$ cat src/rtl/xif_offload_ctrl.sv
// Core-side CV-X-IF initiator: issue/commit handshake for one offload at a time,
// outstanding-ID tracking, and a one-entry result-to-writeback buffer.
module xif_offload_ctrl #(
   parameter int unsigned X_NUM_RS        = 2,
   parameter int unsigned X_ID_WIDTH      = 4,
   parameter int unsigned X_RFR_WIDTH     = 32,
   parameter int unsigned MAX_OUTSTANDING = 4
) (
   input  logic                            clk_i,
   input  logic                            rst_ni,
   input  logic                            off_valid_i,
   output logic                            off_ready_o,
   input  logic [31:0]                     off_instr_i,
   input  logic [X_NUM_RS*X_RFR_WIDTH-1:0] off_rs_i,
   input  logic                            off_kill_i,
   output logic                            off_done_o,
   output logic                            off_illegal_o,
   output logic                            issue_valid_o,
   input  logic                            issue_ready_i,
   output logic [31:0]                     issue_req_instr_o,
   output logic [1:0]                      issue_req_mode_o,
   output logic [X_ID_WIDTH-1:0]           issue_req_id_o,
   output logic [X_NUM_RS*X_RFR_WIDTH-1:0] issue_req_rs_o,
   output logic [X_NUM_RS-1:0]             issue_req_rs_valid_o,
   input  logic                            issue_resp_accept_i,
   input  logic                            issue_resp_writeback_i,
   output logic                            commit_valid_o,
   output logic [X_ID_WIDTH-1:0]           commit_id_o,
   output logic                            commit_kill_o,
   input  logic                            result_valid_i,
   output logic                            result_ready_o,
   input  logic [X_ID_WIDTH-1:0]           result_id_i,
   input  logic [31:0]                     result_data_i,
   input  logic [4:0]                      result_rd_i,
   input  logic                            result_we_i,
   input  logic                            result_exc_i,
   input  logic [5:0]                      result_exccode_i,
   output logic                            wb_valid_o,
   input  logic                            wb_ready_i,
   output logic [4:0]                      wb_rd_o,
   output logic [31:0]                     wb_data_o,
   output logic                            wb_we_o,
   output logic                            wb_exc_o,
   output logic [5:0]                      wb_exccode_o,
   output logic [$clog2(MAX_OUTSTANDING+1)-1:0] outstanding_o,
   output logic                            proto_err_o
);

   localparam int unsigned CW      = $clog2(MAX_OUTSTANDING + 1);
   localparam int unsigned NUM_IDS = 2 ** X_ID_WIDTH;
   localparam logic [CW-1:0] MAX_C = CW'(MAX_OUTSTANDING);

   typedef enum logic [1:0] {IDLE, ISSUE, COMMIT} state_e;

   state_e                            state_q;
   logic [31:0]                       instr_q;
   logic [X_NUM_RS*X_RFR_WIDTH-1:0]   rs_q;
   logic [X_ID_WIDTH-1:0]             id_q, next_id_q;
   logic                              accept_q, kill_q;
   logic [NUM_IDS-1:0]                table_q;
   logic [CW-1:0]                     count_q, count_d;
   logic                              wb_valid_q, wb_we_q, wb_exc_q, proto_err_q;
   logic [4:0]                        wb_rd_q;
   logic [31:0]                       wb_data_q;
   logic [5:0]                        wb_exccode_q;
   logic                              off_hs, add, remove, res_hs;

   // The writeback hint carries no information this initiator acts on.
   logic unused_writeback;
   assign unused_writeback = issue_resp_writeback_i;

   assign off_ready_o    = (state_q == IDLE) && (count_q < MAX_C);
   assign off_hs         = off_valid_i && off_ready_o;
   assign result_ready_o = !wb_valid_q || wb_ready_i;
   assign res_hs         = result_valid_i && result_ready_o;

   // The ID being committed this cycle cannot legally have a result yet.
   always_comb begin
      add    = (state_q == COMMIT) && accept_q && !kill_q;
      remove = res_hs && table_q[result_id_i] &&
               !((state_q == COMMIT) && (result_id_i == id_q));
      count_d = count_q + CW'(add) - CW'(remove);
   end

   always_ff @(posedge clk_i or negedge rst_ni) begin
      if (!rst_ni) begin
         state_q   <= IDLE;
         instr_q   <= '0;
         rs_q      <= '0;
         id_q      <= '0;
         next_id_q <= '0;
         accept_q  <= 1'b0;
         kill_q    <= 1'b0;
      end else begin
         case (state_q)
            IDLE: begin
               kill_q <= 1'b0;
               if (off_hs) begin
                  instr_q <= off_instr_i;
                  rs_q    <= off_rs_i;
                  id_q    <= next_id_q;
                  state_q <= ISSUE;
               end
            end
            ISSUE: begin
               if (off_kill_i) kill_q <= 1'b1;
               if (issue_ready_i) begin
                  accept_q  <= issue_resp_accept_i;
                  next_id_q <= next_id_q + X_ID_WIDTH'(1);
                  state_q   <= COMMIT;
               end
            end
            COMMIT: begin
               if (off_kill_i) kill_q <= 1'b1;
               state_q <= IDLE;
            end
            default: state_q <= IDLE;
         endcase
      end
   end

   always_ff @(posedge clk_i or negedge rst_ni) begin
      if (!rst_ni) begin
         table_q      <= '0;
         count_q      <= '0;
         proto_err_q  <= 1'b0;
         wb_valid_q   <= 1'b0;
         wb_rd_q      <= '0;
         wb_data_q    <= '0;
         wb_we_q      <= 1'b0;
         wb_exc_q     <= 1'b0;
         wb_exccode_q <= '0;
      end else begin
         count_q <= count_d;
         if (add) table_q[id_q] <= 1'b1;
         if (remove) begin
            table_q[result_id_i] <= 1'b0;
            wb_valid_q   <= 1'b1;
            wb_rd_q      <= result_rd_i;
            wb_data_q    <= result_data_i;
            wb_we_q      <= result_we_i;
            wb_exc_q     <= result_exc_i;
            wb_exccode_q <= result_exccode_i;
         end else if (wb_ready_i) begin
            wb_valid_q <= 1'b0;
         end
         if (res_hs && !remove) proto_err_q <= 1'b1;
      end
   end

   assign issue_valid_o        = (state_q == ISSUE);
   assign issue_req_instr_o    = instr_q;
   assign issue_req_mode_o     = 2'b11;
   assign issue_req_id_o       = id_q;
   assign issue_req_rs_o       = rs_q;
   assign issue_req_rs_valid_o = '1;
   assign commit_valid_o       = (state_q == COMMIT);
   assign commit_id_o          = id_q;
   assign commit_kill_o        = (state_q == COMMIT) && (kill_q || !accept_q);
   assign off_done_o           = (state_q == COMMIT);
   assign off_illegal_o        = (state_q == COMMIT) && !accept_q;
   assign wb_valid_o           = wb_valid_q;
   assign wb_rd_o              = wb_rd_q;
   assign wb_data_o            = wb_data_q;
   assign wb_we_o              = wb_we_q;
   assign wb_exc_o             = wb_exc_q;
   assign wb_exccode_o         = wb_exccode_q;
   assign outstanding_o        = count_q;
   assign proto_err_o          = proto_err_q;

endmodule

$ cat config.mk
export PLATFORM = asap7
export DESIGN_NAME = xif_offload_ctrl
export DESIGN_NICKNAME = d
export VERILOG_FILES = /design/src/rtl/xif_offload_ctrl.sv
export SDC_FILE = /design/constraint.sdc
export NUM_CORES = 1
export LEC_CHECK = 0
export CAP_MARGIN = 10
export CORE_UTILIZATION = 60
export CORNER = BC
export DETAILED_ROUTE_END_ITERATION = 12
export DONT_BUFFER_PORTS = 1
export MAX_ROUTING_LAYER = M5
export PLACE_DENSITY_LB_ADDON = 0.12
export SLEW_MARGIN = 20
export SYNTH_ARGS = -nofsm -noshare
export SYNTH_HDL_FRONTEND = slang
export SYNTH_SLANG_ARGS = --single-unit
$ cat constraint.sdc
# times in ps, capacitances in fF
create_clock -name clk_i -period 253 [get_ports clk_i]
set_input_delay 50.6 -clock clk_i [delete_from_list [all_inputs] [get_ports clk_i]]
set_output_delay 50.6 -clock clk_i [all_outputs]
set_load 1 [all_outputs]
$ cat asap7_excerpts/config.mk
# From asap7/config.mk (excerpt)
# The design's config.mk overrides what is set with ?=.
export DONT_USE_CELLS          = *x1p*_ASAP7* *xp*_ASAP7*
export DONT_USE_CELLS          += SDF* ICG*
export IO_PLACER_H             ?= M4
export IO_PLACER_V             ?= M5
export MIN_ROUTING_LAYER       ?= M2
export MIN_CLK_ROUTING_LAYER   ?= M4
export MAX_ROUTING_LAYER       ?= M7
$ cat asap7_excerpts/tech.lef
# From asap7/lef/asap7_tech_1x_201209.lef (excerpt)
LAYER M2
  TYPE ROUTING ;
  DIRECTION HORIZONTAL ;
  WIDTH 0.018 ;
  PITCH 0.045 0.036 ;
END M2
LAYER M3
  TYPE ROUTING ;
  DIRECTION VERTICAL ;
  PITCH 0.036 ;
  WIDTH 0.018 ;
END M3
LAYER M4
  TYPE ROUTING ;
  DIRECTION HORIZONTAL ;
  PITCH 0.048 ;
  WIDTH 0.024 ;
END M4
LAYER M5
  TYPE ROUTING ;
  DIRECTION VERTICAL ;
  PITCH 0.048 ;
  WIDTH 0.024 ;
END M5
LAYER M6
  TYPE ROUTING ;
  DIRECTION HORIZONTAL ;
  PITCH 0.064 ;
  WIDTH 0.032 ;
END M6
LAYER M7
  TYPE ROUTING ;
  DIRECTION VERTICAL ;
  PITCH 0.064 ;
  WIDTH 0.032 ;
  TYPE ROUTING ;
  DIRECTION VERTICAL ;
END M7
# From asap7/lef/asap7sc7p5t_28_R_1x_220121a.lef (excerpt)
SITE asap7sc7p5t
  CLASS CORE ;
  SIZE 0.054 BY 0.270 ;
END asap7sc7p5t
$ cat asap7_excerpts/setRC.tcl
# From asap7/setRC.tcl (excerpt)
# Resistance in kohm and capacitance in fF, per um of wire. Final timing uses extracted values instead.
set_layer_rc -layer M2 -resistance 4.62311E-02 -capacitance 1.84542E-01
set_layer_rc -layer M3 -resistance 3.63251E-02 -capacitance 1.53955E-01
set_layer_rc -layer M4 -resistance 2.03083E-02 -capacitance 1.89434E-01
set_layer_rc -layer M5 -resistance 1.93005E-02 -capacitance 1.71593E-01
set_layer_rc -layer M6 -resistance 1.18619E-02 -capacitance 1.76146E-01
set_layer_rc -layer M7 -resistance 1.25311E-02 -capacitance 1.47030E-01
set_wire_rc -signal -resistance 3.23151E-02 -capacitance 1.73323E-01
set_wire_rc -clock -resistance 5.13971E-02 -capacitance 1.44549E-01
$ cat asap7_excerpts/cells.lib
/* Excerpt of the cell library that the flow read, with its values unchanged. It holds, for a
   selection of cell families, the type with the most instances after synthesis of the first run. It
   also covers part of the worst setup path after synthesis of the first run. Delay tables are given
   for some arcs of that path, cut to the rows and columns near its slews and loads. Of an arc's
   conditions, only those that set its delay on the path are kept. Further tables are examples, with
   their first few index points only. All files have the units and conditions of the first. Other
   cells, attributes and tables are omitted. */
/* asap7/lib/NLDM/asap7sc7p5t_AO_RVT_FF_nldm_211120.lib.gz */
library (asap7sc7p5t_AO_RVT_FF_nldm_211120) {
  delay_model : table_lookup;
  capacitive_load_unit (1,ff);
  leakage_power_unit : "1pW";
  time_unit : "1ps";
  voltage_unit : "1V";
  input_threshold_pct_fall : 50;
  input_threshold_pct_rise : 50;
  nom_temperature : 0;
  nom_voltage : 0.77;
  output_threshold_pct_fall : 50;
  output_threshold_pct_rise : 50;
  slew_lower_threshold_pct_fall : 10;
  slew_lower_threshold_pct_rise : 10;
  slew_upper_threshold_pct_fall : 90;
  slew_upper_threshold_pct_rise : 90;
  operating_conditions (PVT_0P77V_0C) {
    process : 1;
    temperature : 0;
    voltage : 0.77;
  }
  lu_table_template (delay_template_7x7_x1) {
    variable_1 : input_net_transition;
    variable_2 : total_output_net_capacitance;
  }
  power_lut_template (power_template_7x7_x1) {
    variable_1 : input_transition_time;
    variable_2 : total_output_net_capacitance;
  }
  cell (AO21x1_ASAP7_75t_R) {
    area : 0.08748;
    leakage_power () {
      value : 82.0151;
    }
    pin (Y) {
      direction : output;
      function : "(A1 * A2) + (B)";
      internal_power () {
        related_pin : "B";
        when : "(!A1 * !A2)";
        rise_power (power_template_7x7_x1) {
          index_1 ("5, 10");
          index_2 ("0.72, 1.44");
          values ( \
            "0.124563, 0.130423", \
            "0.118582, 0.123404" \
          );
        }
      }
    }
    pin (A1) {
      direction : input;
      capacitance : 0.620008;
      rise_capacitance : 0.620008;
      fall_capacitance : 0.611597;
    }
    pin (A2) {
      direction : input;
      capacitance : 0.634173;
      rise_capacitance : 0.634173;
      fall_capacitance : 0.634001;
    }
    pin (B) {
      direction : input;
      capacitance : 0.634463;
      rise_capacitance : 0.626818;
      fall_capacitance : 0.634463;
    }
  }
  cell (AO31x2_ASAP7_75t_R) {
    area : 0.23328;
    pin (Y) {
      direction : output;
      function : "(A1 * A2 * A3) + (B)";
      timing () {
        related_pin : "A3";
        timing_sense : positive_unate;
        timing_type : combinational;
        cell_fall (delay_template_7x7_x1) {
          index_1 ("10, 20");
          index_2 ("1.44, 2.88");
          values ( \
            "16.173, 18.4038", \
            "18.3768, 20.6179" \
          );
        }
      }
    }
    pin (A1) {
      direction : input;
      capacitance : 1.23661;
      rise_capacitance : 1.22024;
      fall_capacitance : 1.23661;
    }
    pin (A2) {
      direction : input;
      capacitance : 1.15767;
      rise_capacitance : 1.15767;
      fall_capacitance : 1.15603;
    }
    pin (A3) {
      direction : input;
      capacitance : 1.1476;
      rise_capacitance : 1.1476;
      fall_capacitance : 1.14603;
    }
    pin (B) {
      direction : input;
      capacitance : 0.995971;
      rise_capacitance : 0.995971;
      fall_capacitance : 0.99529;
    }
  }
  cell (AOI21x1_ASAP7_75t_R) {
    area : 0.11664;
    pin (Y) {
      direction : output;
      function : "(!A1 * !B) + (!A2 * !B)";
      timing () {
        related_pin : "A2";
        timing_sense : negative_unate;
        timing_type : combinational;
        cell_fall (delay_template_7x7_x1) {
          index_1 ("5, 10, 20, 40");
          index_2 ("1.44, 2.88, 5.76");
          values ( \
            "7.53782, 10.4532, 16.2292", \
            "8.51255, 11.4528, 17.2284", \
            "10.0469, 13.3079, 19.2672", \
            "12.2812, 16.0728, 22.8223" \
          );
        }
      }
    }
    pin (A1) {
      direction : input;
      capacitance : 1.23979;
      rise_capacitance : 1.22328;
      fall_capacitance : 1.23979;
    }
    pin (A2) {
      direction : input;
      capacitance : 1.08977;
      rise_capacitance : 1.08884;
      fall_capacitance : 1.08977;
    }
    pin (B) {
      direction : input;
      capacitance : 1.24162;
      rise_capacitance : 1.24162;
      fall_capacitance : 1.23913;
    }
  }
}
/* asap7/lib/NLDM/asap7sc7p5t_INVBUF_RVT_FF_nldm_220122.lib.gz */
library (asap7sc7p5t_INVBUF_RVT_FF_nldm_211120) {
  lu_table_template (delay_template_7x7_x1) {
    variable_1 : input_net_transition;
    variable_2 : total_output_net_capacitance;
  }
  cell (BUFx2_ASAP7_75t_R) {
    area : 0.0729;
    pin (Y) {
      direction : output;
      function : "A";
      timing () {
        related_pin : "A";
        timing_sense : positive_unate;
        timing_type : combinational;
        cell_fall (delay_template_7x7_x1) {
          index_1 ("10, 20, 40");
          index_2 ("5.76, 11.52");
          values ( \
            "21.0313, 27.9712", \
            "24.1683, 31.066", \
            "29.1814, 36.1697" \
          );
        }
      }
    }
    pin (A) {
      direction : input;
      capacitance : 0.577042;
      rise_capacitance : 0.577042;
      fall_capacitance : 0.576706;
    }
  }
  cell (INVx1_ASAP7_75t_R) {
    area : 0.04374;
    leakage_power () {
      value : 32.6162;
    }
    pin (Y) {
      direction : output;
      function : "!A";
    }
    pin (A) {
      direction : input;
      capacitance : 0.683716;
      rise_capacitance : 0.683678;
      fall_capacitance : 0.683716;
    }
  }
}
/* asap7/lib/NLDM/asap7sc7p5t_SIMPLE_RVT_FF_nldm_211120.lib.gz */
library (asap7sc7p5t_SIMPLE_RVT_FF_nldm_250407) {
  lu_table_template (delay_template_7x7) {
    variable_1 : input_net_transition;
    variable_2 : total_output_net_capacitance;
  }
  cell (AND3x1_ASAP7_75t_R) {
    area : 0.08748;
    pin (Y) {
      direction : output;
      function : "(A * B * C)";
      timing () {
        related_pin : "B";
        timing_sense : positive_unate;
        timing_type : combinational;
        cell_rise (delay_template_7x7) {
          index_1 ("5, 10, 20");
          index_2 ("0.72, 1.44, 2.88");
          values ( \
            "16.7725, 19.377, 23.8259", \
            "17.7186, 20.3156, 24.7689", \
            "19.5793, 22.1907, 26.653" \
          );
        }
      }
    }
    pin (A) {
      direction : input;
      capacitance : 0.653322;
      rise_capacitance : 0.652422;
      fall_capacitance : 0.653322;
    }
    pin (B) {
      direction : input;
      capacitance : 0.612447;
      rise_capacitance : 0.612447;
      fall_capacitance : 0.601276;
    }
    pin (C) {
      direction : input;
      capacitance : 0.645417;
      rise_capacitance : 0.645417;
      fall_capacitance : 0.633478;
    }
  }
  cell (FAx1_ASAP7_75t_R) {
    area : 0.20412;
    pin (CON) {
      direction : output;
      function : "(!A * !B) + (!A * !CI) + (!B * !CI)";
      timing () {
        related_pin : "CI";
        timing_sense : negative_unate;
        timing_type : combinational;
        when : "(!A * B)";
        cell_rise (delay_template_7x7) {
          index_1 ("10, 20");
          index_2 ("0.72, 1.44");
          values ( \
            "14.9002, 18.8075", \
            "17.9819, 21.8717" \
          );
        }
      }
    }
    pin (SN) {
      direction : output;
      function : "(A * B * !CI) + (A * !B * CI) + (!A * B * CI) + (!A * !B * !CI)";
    }
    pin (A) {
      direction : input;
      capacitance : 2.04328;
      rise_capacitance : 2.04328;
      fall_capacitance : 2.0414;
    }
    pin (B) {
      direction : input;
      capacitance : 2.24198;
      rise_capacitance : 2.23871;
      fall_capacitance : 2.24198;
    }
    pin (CI) {
      direction : input;
      capacitance : 1.65129;
      rise_capacitance : 1.64904;
      fall_capacitance : 1.65129;
    }
  }
  cell (XNOR2x2_ASAP7_75t_R) {
    area : 0.16038;
    pin (Y) {
      direction : output;
      function : "(A * B) + (!A * !B)";
      timing () {
        related_pin : "A";
        timing_sense : non_unate;
        timing_type : combinational;
        cell_rise (delay_template_7x7) {
          index_1 ("20, 40");
          index_2 ("1.44, 2.88");
          values ( \
            "23.9129, 26.1828", \
            "26.8231, 29.0927" \
          );
        }
      }
    }
    pin (A) {
      direction : input;
      capacitance : 1.08224;
      rise_capacitance : 1.07583;
      fall_capacitance : 1.08224;
    }
    pin (B) {
      direction : input;
      capacitance : 1.01434;
      rise_capacitance : 1.01434;
      fall_capacitance : 0.918217;
    }
  }
  cell (XOR2x2_ASAP7_75t_R) {
    area : 0.16038;
    pin (Y) {
      direction : output;
      function : "(A * !B) + (!A * B)";
      timing () {
        related_pin : "B";
        timing_sense : non_unate;
        timing_type : combinational;
        cell_rise (delay_template_7x7) {
          index_1 ("20, 40");
          index_2 ("1.44, 2.88, 5.76");
          values ( \
            "28.3523, 30.9757, 35.4471", \
            "32.7811, 35.3928, 39.8584" \
          );
        }
      }
    }
    pin (A) {
      direction : input;
      capacitance : 0.995826;
      rise_capacitance : 0.918719;
      fall_capacitance : 0.995826;
    }
    pin (B) {
      direction : input;
      capacitance : 1.08174;
      rise_capacitance : 1.08174;
      fall_capacitance : 1.0752;
    }
  }
}
/* asap7/lib/NLDM/asap7sc7p5t_SEQ_RVT_FF_nldm_220123.lib */
library (asap7sc7p5t_SEQ_RVT_FF_nldm_220123) {
  power_lut_template (passive_power_template_7x1) {
    variable_1 : input_transition_time;
  }
  cell (DFFASRHQNx1_ASAP7_75t_R) {
    area : 0.37908;
    leakage_power () {
      value : 190.671;
    }
    pin (QN) {
      direction : output;
      function : "IQN";
    }
    pin (CLK) {
      direction : input;
      capacitance : 0.503152;
      rise_capacitance : 0.503152;
      fall_capacitance : 0.502958;
      internal_power () {
        when : "(!D * !RESETN * !SETN * !QN)";
        rise_power (passive_power_template_7x1) {
          index_1 ("5, 10, 20");
          values ( \
            "0.3345, 0.32966, 0.324972" \
          );
        }
      }
    }
    pin (D) {
      direction : input;
      capacitance : 0.623429;
      rise_capacitance : 0.623429;
      fall_capacitance : 0.620511;
    }
    pin (RESETN) {
      direction : input;
      capacitance : 0.802909;
      rise_capacitance : 0.802909;
      fall_capacitance : 0.800303;
    }
    pin (SETN) {
      direction : input;
      capacitance : 1.16446;
      rise_capacitance : 1.16211;
      fall_capacitance : 1.16446;
    }
    ff (IQN,IQNN) {
      clear : "!SETN";
      clocked_on : "CLK";
      next_state : "!D";
      preset : "!RESETN";
    }
  }
}
# Yosys cells after proc, flatten, opt, wreduce, memory -nomap -nowiden
# Index checks and enable logic that the tools add are counted.
totals:
  register_bits: 174
  in_bits: 154
  output_inout_bits: 165
  word_cells: 76
op_classes:
  addsub: 3
  order_cmp: 5
  n_eq_ne: 6
  n_mux: 15
  bitwise_logic: 3
  n_reduce_logical: 28
op_table:
  columns: ["operator", "n"]
  rows:
  - ["16-bit 2-to-1 mux", 2]
  - ["16-bit AND", 1]
  - ["16-bit NOT", 1]
  - ["16-bit bitwise OR", 1]
  - ["1-bit logical AND", 13]
  - ["4-bit by 5-bit < comparator with 1-bit output, second input constant", 2]
  - ["1-bit demux with 4-bit select", 2]
  - ["4-bit by 1-bit >= comparator with 1-bit output, second input constant", 2]
  - ["2-bit AND reduction", 4]
  - ["1-bit 2-to-1 mux", 6]
  - ["1-bit logical NOT", 5]
  - ["4-bit by 1-bit adder with 4-bit output, second input constant", 1]
  - ["1-bit binary-select mux with 4-bit select", 1]
  - ["4-bit equality test", 1]
  - ["2-bit 2-to-1 mux", 2]
  - ["2-bit by 1-bit inequality test with 1-bit output, second input constant", 2]
  - ["2-bit case mux with 2 select lines", 1]
  - ["2-bit nonzero test", 2]
  - ["3-bit by 1-bit adder with 3-bit output", 1]
  - ["3-bit < comparator, second input constant", 1]
  - ["3-bit by 1-bit subtractor with 3-bit output", 1]
  - ["2-bit by 1-bit equality test with 1-bit output, second input constant", 1]
  - ["2-bit equality test, second input constant", 1]
  - ["2-bit logical NOT", 1]
  - ["other kinds (4)", 5]

# Depth between registers and ports, before layout
# Gate-level depths: netlist of the first run.
logic_depth:
  depth_word: 8
  depth_mapped: 9
  mapped_depth_nobuf: 7

# Worst setup path before layout of the first run
# No wires, ideal clock.
synth_timing:
  path_type: "in2reg"
  startpoint: "input result_id_i[3]"
  endpoint: "register count_q[2], in the netlist outstanding_o[2]"
  setup_ps: 14.7
  t_arrival_ps: 229.8
  t_required_ps: 238.3
  path_slack_ps: 8.5
  stages: 9
  n_path_buf: 2
  cell_sequence: "BUFx2 -> XOR2x2 -> AND3x1 -> AOI21x1 -> BUFx2 -> AO31x2 -> AO21x1 -> FAx1 -> XNOR2x2"
synth_between:
  elab_chain_cells: 5
  elab_cells_between_ends: 8
  classes_between: "1 x add/sub; 1 x eq/ne; 2 x mux; 4 x reduce/logical"
synth_lines:
  columns: ["item", "line_no", "rtl"]
  rows:
  - ["start: declaration", "32", "input logic [X_ID_WIDTH-1:0] result_id_i,"]
  - ["1-bit binary-select mux with 4-bit select / 4-bit equality test (equally long branches)", "80, 81", null]
  - ["1-bit 2-to-1 mux (implied by the code) / 1-bit logical AND (equally long branches)", "80, 81", null]
  - ["1-bit logical AND / 1-bit logical NOT (equally long branches)", "80, 81", null]
  - ["1-bit logical AND (*)", "80", "remove = res_hs && table_q[result_id_i] &&"]
  - ["3-bit by 1-bit subtractor with 3-bit output (*)", "82", "count_d = count_q + CW'(add) - CW'(remove);"]
  - ["net count_d[2]", "61", "logic [CW-1:0] count_q, count_d;"]
  - ["end signal: assignment", "134", "count_q <= count_d;"]
  - ["end: declaration", "61", null]
# The timed path passes the listed nets; every way through them passes the cells marked *. The select of a mux whose other input is x is not followed.
# A chain may end at the register's enable or synchronous reset.

# Worst setup path after layout of the first run
layout_timing:
  startpoint: "register state_q[0]"
  endpoint: "output off_ready_o"
layout_between:
  elab_chain_cells: 2
layout_lines:
  columns: ["item", "line_no", "rtl"]
  rows:
  - ["start: declaration", "55", "state_e state_q;"]
  - ["start signal: assignment", "87", "state_q <= IDLE;"]
  - ["start signal: assignment", "102", "state_q <= ISSUE;"]
  - ["start signal: assignment", "110", "state_q <= COMMIT;"]
  - ["2-bit logical NOT", "72", "assign off_ready_o = (state_q == IDLE) && (count_q < MAX_C);"]
  - ["1-bit logical AND", "72", null]
  - ["end: declaration", "12", "output logic off_ready_o,"]
# Every way passes these cells.

# The excerpt's cells in the synthesized netlist of the first run
synth_cell_usage:
  columns: ["cell", "n", "area_um2"]
  rows:
  - ["DFFASRHQNx1", 174, 65.960]
  - ["INVx1", 166, 7.261]
  - ["AO21x1", 146, 12.772]
  - ["AND3x1", 100, 8.748]
  - ["BUFx2", 58, 4.228]
  - ["XOR2x2", 6, 0.962]
  - ["AOI21x1", 3, 0.350]
  - ["AO31x2", 1, 0.233]
  - ["FAx1", 1, 0.204]
  - ["XNOR2x2", 1, 0.160]
  - ["types not in the excerpt (24)", 182, 20.208]
  - ["total", 838, 121.087]

# Cell delays on the worst setup path before layout of the first run
# No wires, ideal clock.
synth_launch:
  path_type: "in2reg"
  port_arrival_ps: 50.6
synth_path_arcs:
  columns: ["cell", "pins", "edge_in_out", "input_slew_ps", "fanout", "output_load_fF", "arc_delay_ps", "out_arrival_ps"]
  rows:
  - ["BUFx2", "A to Y", "rise to rise", 0.0, 8, 6.67, 18.9, 69.5]
  - ["XOR2x2", "B to Y", "rise to rise", 22.6, 1, 0.61, 27.4, 97.0]
  - ["AND3x1", "B to Y", "rise to rise", 6.9, 2, 1.72, 20.6, 117.6]
  - ["AOI21x1", "A2 to Y", "rise to fall", 14.8, 5, 2.88, 12.4, 129.9]
  - ["BUFx2", "A to Y", "fall to fall", 19.4, 10, 6.71, 25.1, 155.0]
  - ["AO31x2", "A3 to Y", "fall to fall", 19.7, 1, 0.63, 17.1, 172.1]
  - ["AO21x1", "A2 to Y", "fall to fall", 5.2, 1, 1.65, 16.3, 188.4]
  - ["FAx1", "CI to CON", "fall to rise", 12.0, 1, 1.08, 17.4, 205.8]
  - ["XNOR2x2", "A to Y", "rise to rise", 29.3, 1, 0.62, 24.0, 229.8]
synth_path_end:
  t_arrival_ps: 229.8
  t_required_ps: 238.3
  path_slack_ps: 8.5

==> results of run 1 <==
layer usage:
metal / track usage / vias to the layer above / share of wire
M1: - / 3171 / -
M6: - / 0 / 0
M7: - / - / 0
M3: 0.237 / 947 / 0.46
M2: 0.279 / 4752 / 0.31
M4: 0.0702 / 203 / 0.17
M5: 0.0408 / 0 / 0.061
flip-flops by register name (all words and copies together), names as in the netlist, 2 cells and up:
register / cells
issue_req_rs_o: 64
issue_req_instr_o: 32
wb_data_o: 32
table_q: 16
wb_exccode_o: 6
wb_rd_o: 5
commit_id_o: 4
next_id_q: 4
outstanding_o: 3
state_q: 2
layout make-up:
cell class / instances / area, um2 / area share
sequential: 174 / 66.0 / 0.452
clock buffer: 19 / 3.62 / 0.0248
clock inverter: 13 / 2.51 / 0.0172
tie: 178 / 7.79 / 0.0533
inverter: 168 / 7.39 / 0.0506
tap: 104 / 3.03 / 0.0208
multi-input combinational: 425 / 42.0 / 0.288
timing repair buffer: 176 / 13.6 / 0.0935
power groups by stage:
stage	Combinational (W)	Sequential, W	Clock, W
2_1_floorplan	0.00142	0.00181	0
3_5_place_dp	0.00152	0.00184	0
5_1_grt	0.00170	0.00184	0.000930
6_report	0.00163	0.00182	0.000892
4_1_cts	0.00161	0.00182	0.000897
3_3_place_gp	0.00151	0.00183	0
per-stage QoR:
| step | power [W] | instance area [um2] | util |
|---|---|---|---|
| after floorplan | 0.00323 | 129 | - |
| after global placement | 0.00334 | 128 | 0.643 |
| after detailed placement | 0.00336 | 128 | 0.643 |
| after CTS | 0.00433 | 145 | 0.731 |
| after global routing | 0.00447 | 146 | 0.735 |
| final | 0.00434 | 146 | 0.735 |
cell usage in the layout, fill, tap and decap left out, types with 3 or more instances in the layout:
master,count
OR2x2,6
AND4x1,50
NOR2x1,3
TIEHIx1,178
INVx1,166
AOI21x1,3
AOI22x1,11
AND3x1,99
OA21x2,14
BUFx3,9
BUFx6f,4
OR3x1,9
BUFx2,161
INVx5,6
AND2x2,21
AO21x1,146
CKINVDCx6p67,4
DFFASRHQNx1,174
BUFx10,16
NAND2x1,24
XOR2x2,6
AOI211x1,8
AO211x2,8
logic make-up after synthesis:
group / count (synthesis)
compound gates: 200
buf+inv: 238
fa+ha+maj: 1
simple gates: 217
other cells: 1
xor+xnor: 7
flops: 174
worst max path at each step:
stage                         from          endpoint  slack (ps)  depth (start not counted)
floorplan           result_id_i[3]  outstanding_o[2]           9                          9
global placement    result_id_i[0]  outstanding_o[2]          25                          7
detailed placement  result_id_i[0]  outstanding_o[2]          25                          7
CTS                     state_q[0]       off_ready_o           3                          2
global route            state_q[0]       off_ready_o           1                          2
finish                  state_q[0]       off_ready_o           5                          2
worst reg2reg max path: stages, from the launching register on:
cell,delay (ps)
DFFASRHQNx1,53
INVx1,25
AND4x1,31
AO21x1,19
OR3x1,34
BUFx6f,28
AO21x1,24
what timing repair did:
action	CTS	global route
endpoints found under the hold margin	315	17
endpoints found under the setup margin	0	1
hold buffers	155	6
==> impl_results.md, run 1 <==
- Synth unique cells: 34
- Logic gate share of total power: 0.375
- Layout cell share with drive strength beyond 1: 0.239
- Kind of critical path: flip-flop to output port
- Non-Filler Instances: 1257
- Htree depth: 4
- DP Worst Slack: 25.5 ps
- Largest family of logic cells by synthesized area: compound AO/OA/AOI/OAI gates
- Synth cell count leaders: 174 x DFFASRHQNx1, 166 x INVx1, 146 x AO21x1
- DRC viols: 0
- Die X: 16.2 um
- Final min period: 248 ps
- Clk buf depth: 2
- Initial DRC Count: 295
- # rows: 52
- Routed WL per cell: 2.25 um
- Post-synthesis cell area: 121 um2
- Total GRT Usage: 0.164
- Synthesized-area fraction occupied by adder cells: 0.00169
- Sequential cell fraction of total power: 0.420
- Max-Cap Viols: 0
- Vias per cell: 7.22
- Clock transition at path regs: 14 ps
- Top post-synthesis cells by area: DFFASRHQNx1 54%, AO21x1 11%, AND3x1 7.2%
- First-pass GRT wire length: 4270 um
- Routed WL: 2830 um
- Vias: 9073
- CP Launch Type: flip-flop
- TNS Setup: 0 ps
- Max frequency: 4.03 GHz
- Nets: 1295
- Internal: 0.00276 W
- ANT cells: 0
- Worst Path Buf+Inv: 1
- Post-synth top area share: 0.545
- FF-to-FF setup slack: 23 ps
- Delay-heaviest family, CP: flip-flops
- NetSw: 0.00158 W
- Post-synth top area cell: DFFASRHQNx1
- Layout Area Growth over Synthesis: 20.6%
- Worst endpoint required time: 202 ps
- FF-to-FF path depth: 6
- Fillers: 960
- Sw Share: 0.364
- Simple-gate share of the synthesized area: 0.163
- WHS: 1.10 ps
- Grt total ovfl: 0
- R2R Path End: wb_data_o[15]
- Crit. End Element: output port
- Seq cells post-synth: 174
- Clk root buf: BUFx4
- Hold Path Class: input pin to async pin
- Die height: 16.2 um
- Final HPWL DP: 1870 um
- DIE AREA: 263 um2
- Most common cell in the netlist: DFFASRHQNx1
- I/O pins: 319
- Clock power share: 0.206
- Hold Violations, Final: 0
- Post-CTS Setup Inserts: 0
- CTS tree: done
- Slew Viols, Final: 0
- Port Buf Inserts: 0
- Syn Area/Cell: 0.144 um2
- Main synth FF type: DFFASRHQNx1
- Status: complete, no violations
- CP max FO: 31
- LEAKAGE: 64.2 nW
- Area fraction in compound gates after synthesis: 0.172
- Worst path slowest cell: DFFASRHQNx1
- Synth Instances: 838
- Slew HR: 0.295
- RePlAce Congestion: 0.628
- Routed Antenna Nets: 0
- Clock sink total: 174
- Inst Count DP: 1063
- WL M3: 1300 um
- DRT Pass-1 Iters: 4
- Clk Latency, worst-skew pair: 63 ps
- Seq/Total Area, Yosys: 0.545
- Crit path DAT: 197 ps
- Async SR Flop Fraction: 1.00
- Reg2reg start: state_q[1]
- Yosys warns: 1
- Crit-path max cell delay: 59 ps
- Vias in the first global route: 8150
- Peak supply drop: 8.60 mV
- M4 Routed Length: 487 um
- Pin count of the biggest net entering global routing: 175
- M2 WL: 869 um
- Initial Util: 0.610
- CP cell instances: AND3x2 -> BUFx4f
- Worst slew pin tran: 226 ps
- Unrepaired setup endpoints after global routing: false
- # setup viols final: 0
- Core area: 199 um2
- PwrDens: 29700 nW/um2
- Final worst setup slack: 5.03 ps
- Worst Skew: 5.03 ps
- Post-synthesis xor/xnor area fraction: 0.00927
- Cts bufs inserted: 17
- Final Cycle Share: 0.980
(Power assumes the default switching activity.)
==> run 2: changes to the inputs <==
Settings changed: CELL_PAD_IN_SITES_DETAIL_PLACEMENT set to 0, CELL_PAD_IN_SITES_GLOBAL_PLACEMENT set to 1, CORE_UTILIZATION 60 to 49, RECOVER_POWER set to 50.
==> impl_results.md, run 2 (synthesis results as in run 1) <==
- Status: complete, no violations
- Layout Area Growth over Synthesis: 21.6%
- Vias per cell: 7.02
- Layout cell share with drive strength beyond 1: 0.245
- Core area: 241 um2
- PwrDens: 29500 nW/um2
- CP Launch Type: flip-flop
- CP startpoint: state_q[0]
- Htree depth: 4
- Clock transition at path regs: 15 ps
- Worst Path Buf+Inv: 2
- CP max FO: 32
- Pin count of the biggest net entering global routing: 175
- Clock sink total: 174
- Nets: 1303
- Crit-path max cell delay: 43 ps
- Max-Cap Viols: 0
- Clk Latency, worst-skew pair: 63 ps
- Clk root buf: BUFx4
- DRC viols: 0
- Crit path DAT: 192 ps
- RePlAce Congestion: 0.607
- Commonest non-fill, non-tap cell in the layout: TIEHIx1
- Vias: 8949
- Slew Viols, Final: 0
- Max FFs per register: 64
- Total GRT Usage: 0.140
- Hold Path Class: input pin to flip-flop
- Final Cycle Share: 0.958
- Most frequent cells in the layout: 178 x TIEHIx1, 174 x DFFASRHQNx1, 171 x BUFx2
- Worst path slowest cell: DFFASRHQNx1
- Initial DRC Count: 314
- Final min period: 242 ps
- # setup viols final: 0
- Die X: 17.7 um
- Peak supply drop: 8.91 mV
- I/O pins: 319
- Clk buf depth: 2
- Routed Antenna Nets: 0
- Unrepaired setup endpoints after global routing: false
- Die height: 17.7 um
- Initial Util: 0.502
- Fillers: 1261
- Final core utilization: 0.611
- DIE AREA: 314 um2
- Worst slew pin tran: 293 ps
- Reg2reg start: state_q[1]
- Hold Startpoint: off_valid_i
- Vias in the first global route: 8130
- DRT Pass-1 Iters: 4
- Worst endpoint required time: 202 ps
- Routed WL per cell: 2.25 um
- Routed WL: 2860 um
- Port Buf Inserts: 0
- Crit. End Element: output port
- Final worst setup slack: 10.7 ps
- Hold Violations, Final: 0
- Slew HR: 0.0859
- CP cell instances: BUFx6f -> AND3x2 -> BUFx3
- Final HPWL DP: 1910 um
- Max frequency: 4.13 GHz
- First-pass GRT wire length: 4380 um
- Grt total ovfl: 0
- LEAKAGE: 64.6 nW
- DP Worst Slack: 25.8 ps
- ANT cells: 0
- Worst Skew: 4.10 ps
- Delay-heaviest family, CP: buffers and inverters
- CTS tree: done
- Kind of critical path: flip-flop to output port
- TNS Setup: 0 ps
- Cts bufs inserted: 17
- # rows: 57
-- run 2: changes by cell type in the layout (fill, tap and decap cells not counted) --
cell,delta
CKINVDCx5p33,+2
BUFx6f,+3
BUFx8,-2
BUFx4,+1
INVx4,+2
BUFx2,+10
INVx5,-4
BUFx4f,-1
BUFx3,-3
-- run 2: path summary, 6_finish.rpt --
kind	endpoint	slack [ps]	depth (start not counted)
max reg2reg	table_q[5]	21	6
min in group asynchronous	issue_req_rs_o[20]	15	3
min reg2reg	wb_exccode_o[0]	40	1
min	issue_req_rs_o[43]	5	2
max in group asynchronous	wb_data_o[17]	42	4
max	off_ready_o	11	3
-- run 2: area by class of cell --
class                           count  area [um2]  area share
Clock buffer                       19        3.51      0.0239
Clock inverter                     13        2.92      0.0198
Inverter                          168        7.39      0.0502
Multi-Input combinational cell    425        42.0       0.286
Sequential cell                   174        66.0       0.448
Tap cell                          114        3.32      0.0226
Tie cell                          178        7.79      0.0529
Timing Repair Buffer              184        14.3      0.0970
-- run 2: what timing repair did --
action | CTS | global route
setup buffers | 0 | 1
endpoints found under the hold margin | 324 | 12
hold buffers | 167 | 2
endpoints found under the setup margin | 0 | 1
-- run 2: layer usage --
metal,routed length [um],global-route usage
M6,0,-
M4,426,0.0584
M5,166,0.0383
M2,1010,0.241
M7,0,-
M3,1270,0.195
-- run 2: through the flow --
| step | total power (W) | instance area (um2) | hold slack [ps] | std cells |
|---|---|---|---|---|
| floorplan | 0.00323 | 129 | 33.7 | 1015 |
| global placement | 0.00335 | 128 | 39.4 | 1071 |
| detailed placement | 0.00336 | 128 | 39.5 | 1071 |
| CTS | 0.00433 | 147 | 0.222 | 1270 |
| global route | 0.00448 | 147 | 0.200 | 1275 |
| finish | 0.00434 | 147 | 4.90 | 1275 |
-- run 2: report_power, final --
group | switching, W | total [W] | internal, W
registers | 0.000196 | 0.00181 | 0.00162
logic | 0.000925 | 0.00164 | 0.000716
clock network | 0.000456 | 0.000885 | 0.000429
total | 0.00158 | 0.00434 | 0.00276
==> run 3: changes to the inputs <==
Settings changed: GPL_TIMING_DRIVEN set to 0.
==> impl_results.md, run 3 (synthesis results as in run 1) <==
- Status: complete, but fails checks
- Failing checks: capacitance limit, slew limit
- Worst Skew: 4.98 ps
- Clk Latency, worst-skew pair: 63 ps
- Routed WL per cell: 2.19 um
- Layout cell share with drive strength beyond 1: 0.262
- LEAKAGE: 66.2 nW
- CP Launch Type: flip-flop
- CP cell instances: INVx1 -> AND4x1 -> AOI21x1 -> BUFx2 -> AND4x1 -> AOI22x1
- Routed WL: 2860 um
- Total GRT Usage: 0.142
- Pin count of the biggest net entering global routing: 175
- Crit path DAT: 285 ps
- DIE AREA: 314 um2
- Commonest non-fill, non-tap cell in the layout: BUFx2
- FF-to-FF setup slack: 15 ps
- Routed Antenna Nets: 0
- Slew HR: -0.931
- Clk root buf: BUFx4
- Grt total ovfl: 0
- Worst Path Buf+Inv: 2
- PwrDens: 29500 nW/um2
- Max frequency: 4.21 GHz
- ANT cells: 0
- Sequential cell fraction of total power: 0.412
- Initial Util: 0.502
- Initial DRC Count: 187
- Unrepaired setup endpoints after global routing: false
- CTS tree: done
- Slew Viols, Final: 175
- Final core utilization: 0.618
- Max FFs per register: 64
- Port Buf Inserts: 0
- Final min period: 238 ps
- CP max FO: 14
- Internal: 0.00282 W
- DRC viols: 0
- Sw Share: 0.360
- Delay-heaviest family, CP: simple AND/OR/NAND/NOR gates
- NetSw: 0.00158 W
- Worst path slowest cell: DFFASRHQNx1
- RePlAce Congestion: 0.629
- Worst endpoint required time: 300 ps
- Hold Path Class: input pin to flip-flop
- Final Cycle Share: 0.940
- Clock transition at path regs: 18 ps
- Worst slew pin tran: 618 ps
- Die height: 17.7 um
- Clock sink total: 174
- Nets: 1332
- Kind of critical path: flip-flop to flip-flop
- DRT Pass-1 Iters: 4
- TNS Setup: 0 ps
- Vias in the first global route: 8328
- Clock power share: 0.205
- Max-Cap Viols: 1
- I/O pins: 319
- Htree depth: 4
- Die X: 17.7 um
- # rows: 57
- Core area: 241 um2
- Cts bufs inserted: 17
- # setup viols final: 0
- Crit-path most repeated cell: AND4x1
- Vias: 8934
- Final HPWL DP: 2120 um
- Crit-path max cell delay: 51 ps
- Most frequent cells in the layout: 200 x BUFx2, 178 x TIEHIx1, 174 x DFFASRHQNx1
- Placed cell area: 132 um2
- WHS: 5.64 ps
- Vias per cell: 6.85
- Peak supply drop: 7.92 mV
- Crit. End Element: flip-flop
- Logic gate share of total power: 0.383
- Hold Violations, Final: 0
- Clk buf depth: 2
- Final instance area: 149 um2
- Layout Area Growth over Synthesis: 23.1%
- First-pass GRT wire length: 4460 um
[run 3: cell types whose count changed in the layout (fill, tap and decap cells not counted), moves of 2 or more]
| cell | before | now |
|---|---|---|
| BUFx2 | 171 | 200 |
| BUFx8 | 0 | 2 |
| INVx4 | 4 | 2 |
| INVx5 | 2 | 4 |
[run 3: cell type report]
type	instances	area [um2]
well taps	114	3.32
clock inverters	13	2.70
multi-input cells	425	42.0
repair buffers	145	10.6
flip-flops and latches	174	66.0
fillers	1322	92.0
inverters	168	7.39
plain buffers	68	5.58
tie cells	178	7.79
clock buffers	19	3.72
[run 3: path summary, 6_finish.rpt]
path,cells past startpoint,start,endpoint
max,6,state_q[1],table_q[13]
min,3,off_rs_i[11],issue_req_rs_o[11]
max reg2reg,6,state_q[1],table_q[13]
min reg2reg,1,wb_exccode_o[0],wb_exccode_o[0]
max in group asynchronous,1,rst_ni,wb_data_o[6]
min in group asynchronous,1,rst_ni,issue_req_rs_o[18]
[run 3: what timing repair did]
item / in CTS / in global routing
setup buffers: 1 / 0
hold endpoints to repair: 316 / 1
hold buffers: 143 / 1
setup endpoints to repair: 1 / 1
[run 3: power groups by stage]
stage	clock (W)	sequential [W]	combinational [W]
after floorplan	0	0.00181	0.00142
after global placement	0	0.00183	0.00161
after detailed placement	0	0.00183	0.00162
after CTS	0.000912	0.00181	0.00170
after global routing	0.000941	0.00183	0.00178
final	0.000902	0.00181	0.00169
[run 3: layer usage]
layer	track usage	routed length (um)
M2	0.244	1030
M3	0.203	1270
M4	0.0577	393
M5	0.0380	159
M6	-	0
M7	-	0
[run 3: tightest hold or removal path: stages]
cell and delay, ps:
BUFx2 10, AND3x1 10, AO21x1 12
[run 3: through the flow]
stage               setup WS [ps]  power, W  std cells
floorplan                    8.51   0.00323       1015
global route                 3.31   0.00456       1304
global placement            -9.76   0.00344       1129
CTS                          6.04   0.00442       1304
finish                       15.2   0.00440       1304
detailed placement          -11.0   0.00345       1129
